**src/rtl/stream_pkg.sv**
```systemverilog
// Shared 32-bit word / byte-stream definitions used by the unpacker and the CRC stimulus path.
package stream_pkg;

    localparam int DATA_WIDTH = 32;
    localparam int BYTE       = 8;
    localparam int DATA_BYTES = DATA_WIDTH / BYTE;
    localparam int LANE_WIDTH = $clog2(DATA_BYTES);

    typedef enum logic {
        ST_IDLE   = 1'b0,
        ST_SERIAL = 1'b1
    } unpack_state_e;

    typedef struct packed {
        logic [DATA_WIDTH-1:0] data;
        logic [DATA_BYTES-1:0] keep;
        logic                  last;
    } word_t;

    // Non-final words must be full; a final word keeps a contiguous run starting at the top lane.
    function automatic logic keep_legal(input logic [DATA_BYTES-1:0] keep, input logic last);
        logic                  legal;
        logic [DATA_BYTES-1:0] mask;
        legal = 1'b0;
        mask  = {DATA_BYTES{1'b0}};
        if (!last) begin
            legal = (keep == {DATA_BYTES{1'b1}});
        end else begin
            for (int n = 1; n <= DATA_BYTES; n++) begin
                mask = ~({DATA_BYTES{1'b1}} >> n);
                if (keep == mask) begin
                    legal = 1'b1;
                end else begin
                    legal = legal;
                end
            end
        end
        return legal;
    endfunction

    // Lowest kept lane, i.e. the lane that is emitted last.
    function automatic logic [LANE_WIDTH-1:0] last_lane(input logic [DATA_BYTES-1:0] keep);
        logic [LANE_WIDTH-1:0] lane;
        lane = {LANE_WIDTH{1'b0}};
        for (int i = DATA_BYTES - 1; i >= 0; i--) begin
            if (keep[i]) begin
                lane = LANE_WIDTH'(i);
            end else begin
                lane = lane;
            end
        end
        return lane;
    endfunction

    function automatic logic [BYTE-1:0] lane_byte(input logic [DATA_WIDTH-1:0] data,
                                                  input logic [LANE_WIDTH-1:0] lane);
        return data[lane*BYTE +: BYTE];
    endfunction

endpackage

```
**src/rtl/word_to_byte_unpacker.sv**
```systemverilog
// Splits keep-qualified 32-bit words into an ordered byte stream (lane 3 first),
// reporting each packet's byte length and dropping words with illegal keep masks.
module word_to_byte_unpacker
    import stream_pkg::*;
#(
    parameter int LEN_WIDTH = 16
) (
    input  logic                  i_clk,
    input  logic                  i_reset_n,
    input  logic [DATA_WIDTH-1:0] s_word_data,
    input  logic [DATA_BYTES-1:0] s_word_keep,
    input  logic                  s_word_last,
    input  logic                  s_word_valid,
    output logic                  s_word_ready,
    output logic [BYTE-1:0]       m_byte_data,
    output logic                  m_byte_last,
    output logic                  m_byte_valid,
    input  logic                  m_byte_ready,
    output logic [LEN_WIDTH-1:0]  o_pkt_len,
    output logic                  o_pkt_done,
    output logic                  o_keep_err
);

    localparam logic [LANE_WIDTH-1:0] LANE_TOP = LANE_WIDTH'(DATA_BYTES - 1);
    localparam logic [LEN_WIDTH-1:0]  LEN_ONE  = {{(LEN_WIDTH-1){1'b0}}, 1'b1};

    unpack_state_e          state_r;
    logic [DATA_WIDTH-1:0]  data_r;
    logic                   last_r;
    logic [LANE_WIDTH-1:0]  lane_r;
    logic [LANE_WIDTH-1:0]  last_lane_r;
    logic [BYTE-1:0]        byte_data_r;
    logic                   byte_last_r;
    logic                   byte_valid_r;
    logic [LEN_WIDTH-1:0]   count_r;
    logic [LEN_WIDTH-1:0]   pkt_len_r;
    logic                   pkt_done_r;
    logic                   keep_err_r;

    word_t                  word_in_s;
    logic                   in_legal_s;
    logic [LANE_WIDTH-1:0]  in_last_lane_s;
    logic [LANE_WIDTH-1:0]  lane_dn_s;
    logic                   at_last_s;
    logic                   byte_fire_s;
    logic                   word_ready_s;
    logic                   word_fire_s;
    logic [LEN_WIDTH-1:0]   count_inc_s;

    // Decode the incoming word and the current serialisation position.
    always_comb begin
        word_in_s      = '{data: s_word_data, keep: s_word_keep, last: s_word_last};
        in_legal_s     = keep_legal(word_in_s.keep, word_in_s.last);
        in_last_lane_s = last_lane(word_in_s.keep);
        lane_dn_s      = lane_r - LANE_WIDTH'(1);
        at_last_s      = (lane_r == last_lane_r);
        byte_fire_s    = byte_valid_r && m_byte_ready;
        count_inc_s    = (count_r == {LEN_WIDTH{1'b1}}) ? count_r : (count_r + LEN_ONE);
    end

    // Accept a word when idle, or when the final lane leaves this cycle (back-to-back words).
    always_comb begin
        word_ready_s = 1'b0;
        if (!i_reset_n) begin
            word_ready_s = 1'b0;
        end else begin
            case (state_r)
                ST_IDLE:   word_ready_s = 1'b1;
                ST_SERIAL: word_ready_s = at_last_s && m_byte_ready;
                default:   word_ready_s = 1'b0;
            endcase
        end
        word_fire_s = s_word_valid && word_ready_s;
    end

    // Unpacking FSM, lane stepping, packet length counter and status pulses.
    always_ff @(posedge i_clk) begin
        if (!i_reset_n) begin
            state_r      <= ST_IDLE;
            data_r       <= {DATA_WIDTH{1'b0}};
            last_r       <= 1'b0;
            lane_r       <= {LANE_WIDTH{1'b0}};
            last_lane_r  <= {LANE_WIDTH{1'b0}};
            byte_data_r  <= {BYTE{1'b0}};
            byte_last_r  <= 1'b0;
            byte_valid_r <= 1'b0;
            count_r      <= {LEN_WIDTH{1'b0}};
            pkt_len_r    <= {LEN_WIDTH{1'b0}};
            pkt_done_r   <= 1'b0;
            keep_err_r   <= 1'b0;
        end else begin
            pkt_done_r <= 1'b0;
            keep_err_r <= 1'b0;

            if (byte_fire_s) begin
                if (at_last_s && byte_last_r) begin
                    pkt_len_r  <= count_inc_s;
                    pkt_done_r <= 1'b1;
                    count_r    <= {LEN_WIDTH{1'b0}};
                end else begin
                    count_r <= count_inc_s;
                end
                if (at_last_s) begin
                    state_r      <= ST_IDLE;
                    byte_valid_r <= 1'b0;
                    byte_last_r  <= 1'b0;
                end else begin
                    lane_r      <= lane_dn_s;
                    byte_data_r <= lane_byte(data_r, lane_dn_s);
                    byte_last_r <= last_r && (lane_dn_s == last_lane_r);
                end
            end else begin
                count_r <= count_r;
            end

            // A new word overrides the idle transition taken above in the same cycle.
            if (word_fire_s) begin
                if (in_legal_s) begin
                    state_r      <= ST_SERIAL;
                    data_r       <= word_in_s.data;
                    last_r       <= word_in_s.last;
                    lane_r       <= LANE_TOP;
                    last_lane_r  <= in_last_lane_s;
                    byte_data_r  <= lane_byte(word_in_s.data, LANE_TOP);
                    byte_last_r  <= word_in_s.last && (in_last_lane_s == LANE_TOP);
                    byte_valid_r <= 1'b1;
                end else begin
                    keep_err_r <= 1'b1;
                    count_r    <= {LEN_WIDTH{1'b0}};
                end
            end else begin
                keep_err_r <= 1'b0;
            end
        end
    end

    assign s_word_ready = word_ready_s;
    assign m_byte_data  = byte_data_r;
    assign m_byte_last  = byte_last_r;
    assign m_byte_valid = byte_valid_r;
    assign o_pkt_len    = pkt_len_r;
    assign o_pkt_done   = pkt_done_r;
    assign o_keep_err   = keep_err_r;

endmodule
```
**config.mk**
```make
export PLATFORM = asap7
export DESIGN_NAME = word_to_byte_unpacker
export DESIGN_NICKNAME = d
export VERILOG_FILES = /design/src/rtl/stream_pkg.sv /design/src/rtl/word_to_byte_unpacker.sv
export SDC_FILE = /design/constraint.sdc
export NUM_CORES = 1
export LEC_CHECK = 0
export BUFFER_PORTS_ARGS = -buffer_cell BUFx2_ASAP7_75t_R
export CAP_MARGIN = 20
export CORE_MARGIN = 1
export CORE_UTILIZATION = 33
export CORNER = BC
export DETAILED_ROUTE_END_ITERATION = 7
export HOLD_SLACK_MARGIN = 12.0
export PLACE_DENSITY = 0.58
export SYNTH_ARGS = -nofsm -noshare
export SYNTH_HDL_FRONTEND = slang
export SYNTH_SLANG_ARGS = --single-unit
```
**constraint.sdc**
```tcl
# times in ps, capacitances in fF
create_clock -name i_clk -period 230 [get_ports i_clk]
set_clock_uncertainty 20 [all_clocks]
set_input_delay 23 -clock i_clk [delete_from_list [all_inputs] [get_ports i_clk]]
set_output_delay 23 -clock i_clk [all_outputs]
set_load 2 [all_outputs]
```
==> metrics.yaml <==
sta:
  min_period_over_period_pct: 99.33
  hold_viol: 0
  clock.fmax_mhz: 4377
  slew_violations: 0
  relSlewSlack_pct: 64.16
  tightest_slew_ps: 114.7
  setup-violations-final: 0
  rsz0062_at_grt: "yes"
  period_needed_ps: 228.5
  finalHoldWorstSlack_ps: 14.29
placed_design:
  port_buffers: 69
  dp_cells: 653
  dp.final_hpwl_microns: 940.1
  gp_congestion: 0.5317
routing:
  drt-total-wl_microns: 1398
  wire_per_inst_microns: 1.750
  avgViaCountPerCell: 6.214
  drtIter0Drc: 137
  drt_pass1_iterations: 3
  vias: 4965
  drc_errors: 0
  postRouteAntennaNets: 0
clock_network:
  htreeDepth: 3
  cts_buffers: 9
  clkSinkCount: 82
  clockRootBuffer: "BUFx4"
  path_clk_slew_ps: 20
  cts_tree: "built"
  insertion_delay_ps: 48
  cts_buffer_depth: 2
logic_synthesis:
  async_flop_share_pct: 0
  ys.flop_type: "DFFHQNx1"
  ys_types: 33
  syn_area_sq_um: 60.97
  syn_inst: 485
  synth_nets: 526
  yosysSeqAreaShare_pct: 39.22
  synth_warnings: 1
  ys_ff_latch: 82
  syn_avg_cell_area_sq_um: 0.1257
run:
  cap_violations: 0
cells_and_area:
  final_common_cell: "BUFx2"
  synthToLayoutAreaGrowth_pct: 34.65
  utilization_pct: 44.87
  layout-drive-gt1-share_pct: 55.65
  layout_common_cells: "BUFx2 (193), DFFHQNx1 (82), INVx1 (67), OA21x2 (59), NAND2x1 (49)"
  final_nets: 735
  diodes: 0
  fin_cells: 799
critical_path:
  cp-start-kind: "flop"
  r2r_slack_ps: 2
  cp_max_fo: 26
  end_kind: "flop"
  reg2reg_to: "data_r[15]"
  arrival_ps: 250
  crit_required_ps: 251
  path_class: "reg -> reg"
  rr_startpoint: "lane_r[1]"
  worst_r2r_path_depth: 7
grt:
  grt_max_degree: 57
  first_global_vias: 4912
  grt_pass1_wl_microns: 2238
  grt_usage_pct: 7.023
  grt_overflow: 0
pwr:
  swShare_pct: 23.17
  p_leak_nw: 57.71
  p_total_mw: 1.280
  p_sw_mw: 0.2967
  powerDensity_nw_per_um2: 15590
  clockPowerShare_pct: 39.9
  p_int_mw: 0.9834
  p_comb_share_pct: 15.5
  peakVddDrop_mv: 5.214
  seqPwrFrac_pct: 44.6
floorplan:
  num_io_pins: 70
  initial_core_util_pct: 33.32
  die_area_sq_um: 243.1
  die_y_microns: 15.59
  rows: 50
  die_x_microns: 15.59
  fp.coreArea_sq_um: 183.0
outcome:
  status: "finished, final reports clean"
min_path:
  hp-start: "s_word_data[20]"
  hp-class: "in -> reg"
  hold_end: "data_r[20]"
  whs_path_depth: 5
synth_stat cells (all sizes together) (3+ instances only):
library cell / number / area [sq um]
OR2: 11 / 0.9623
OA21: 59 / 6.022
AO32: 8 / 0.9331
BUF: 36 / 3.091
AOI211: 3 / 0.5249
AND3: 12 / 1.050
OAI21: 6 / 0.6998
OR5: 3 / 0.3499
AO21: 35 / 3.062
OA211: 43 / 5.016
AND2: 9 / 0.7873
OR4: 9 / 0.9185
INV: 67 / 2.931
DFFHQN: 82 / 23.91
OR3: 10 / 0.8748
XOR2: 4 / 0.6415
NAND2: 49 / 4.287
NOR2: 19 / 1.662
XNOR2: 8 / 1.283
cell families after synthesis:
logic type / Yosys count / share of synthesized area (%)
compound gates: 162 / 29.01
xor+xnor: 12 / 3.156
buf+inv: 103 / 9.876
flops: 82 / 39.22
simple gates: 126 / 18.75
what timing repair did:
item | CTS | global route
setup buffers | 3 | 1
pin swaps | 3 | 2
hold buffers | 122 | 2
resized for setup | 2 | 7
gates cloned | 0 | 2
endpoints found under the setup margin | 1 | 27
endpoints found under the hold margin | 58 | 2
layer usage:
metal	GRT usage, %	vias up	routed length [microns]
M7	0	-	0
M6	0	0	0
M1	-	2064	-
M2	14.89	2638	554
M3	14.78	211	700
M5	1.791	0	46
M4	2.608	52	97
per-stage QoR:
step	setup TNS (ps)	area (sq um)	worst slack (ps)
after detailed placement	0	69.24	2.747
after global placement	0	69.24	4.248
after CTS	0	81.20	0.6924
final	0	82.10	1.535
after floorplan	-0.4522	61.05	-0.1507
after global routing	-31.51	82.10	-5.538
registers in the layout, indices dropped and copies added, names as in the netlist, 2 cells and up:
| signal | count |
|---|---|
| lane_r | 2 |
| m_byte_data | 8 |
| count_r | 16 |
| o_pkt_len | 16 |
| last_lane_r | 2 |
| data_r | 32 |
worst max-delay path by stage:
stage,from,end,slack [ps]
final,lane_r[1],data_r[15],2
after global routing,lane_r[0],s_word_ready,-6
after CTS,lane_r[0],s_word_ready,0.7
after detailed placement,lane_r[1],data_r[15],3
after global placement,last_lane_r[1],data_r[15],4
after floorplan,lane_r[0],data_r[21],-0.2
worst max-delay path, cell delays in order (launching register included):
cell      delay (ps)
DFFHQNx1          45
XOR2x2            25
OA33x2            28
OR4x1             27
BUFx10            24
BUFx12f           19
NAND2x1            7
OA211x2           20
area by class of cell:
class | instances | area (sq um)
fill | 928 | 100.9
timing repair buffer | 234 | 18.56
clock buffer | 14 | 2.537
tap | 100 | 2.916
clock inverter | 2 | 0.1895
sequential | 82 | 23.91
multi-input combinational | 300 | 31.06
inverter | 67 | 2.931
power groups by stage:
stage	registers, mW	logic (mW)	clock network (mW)
3_3_place_gp	0.593	0.143	0
6_report	0.571	0.198	0.511
2_1_floorplan	0.591	0.110	0
5_1_grt	0.572	0.208	0.531
4_1_cts	0.571	0.193	0.517
3_5_place_dp	0.593	0.143	0
Note: power is estimated with default switching activity, not from simulation.
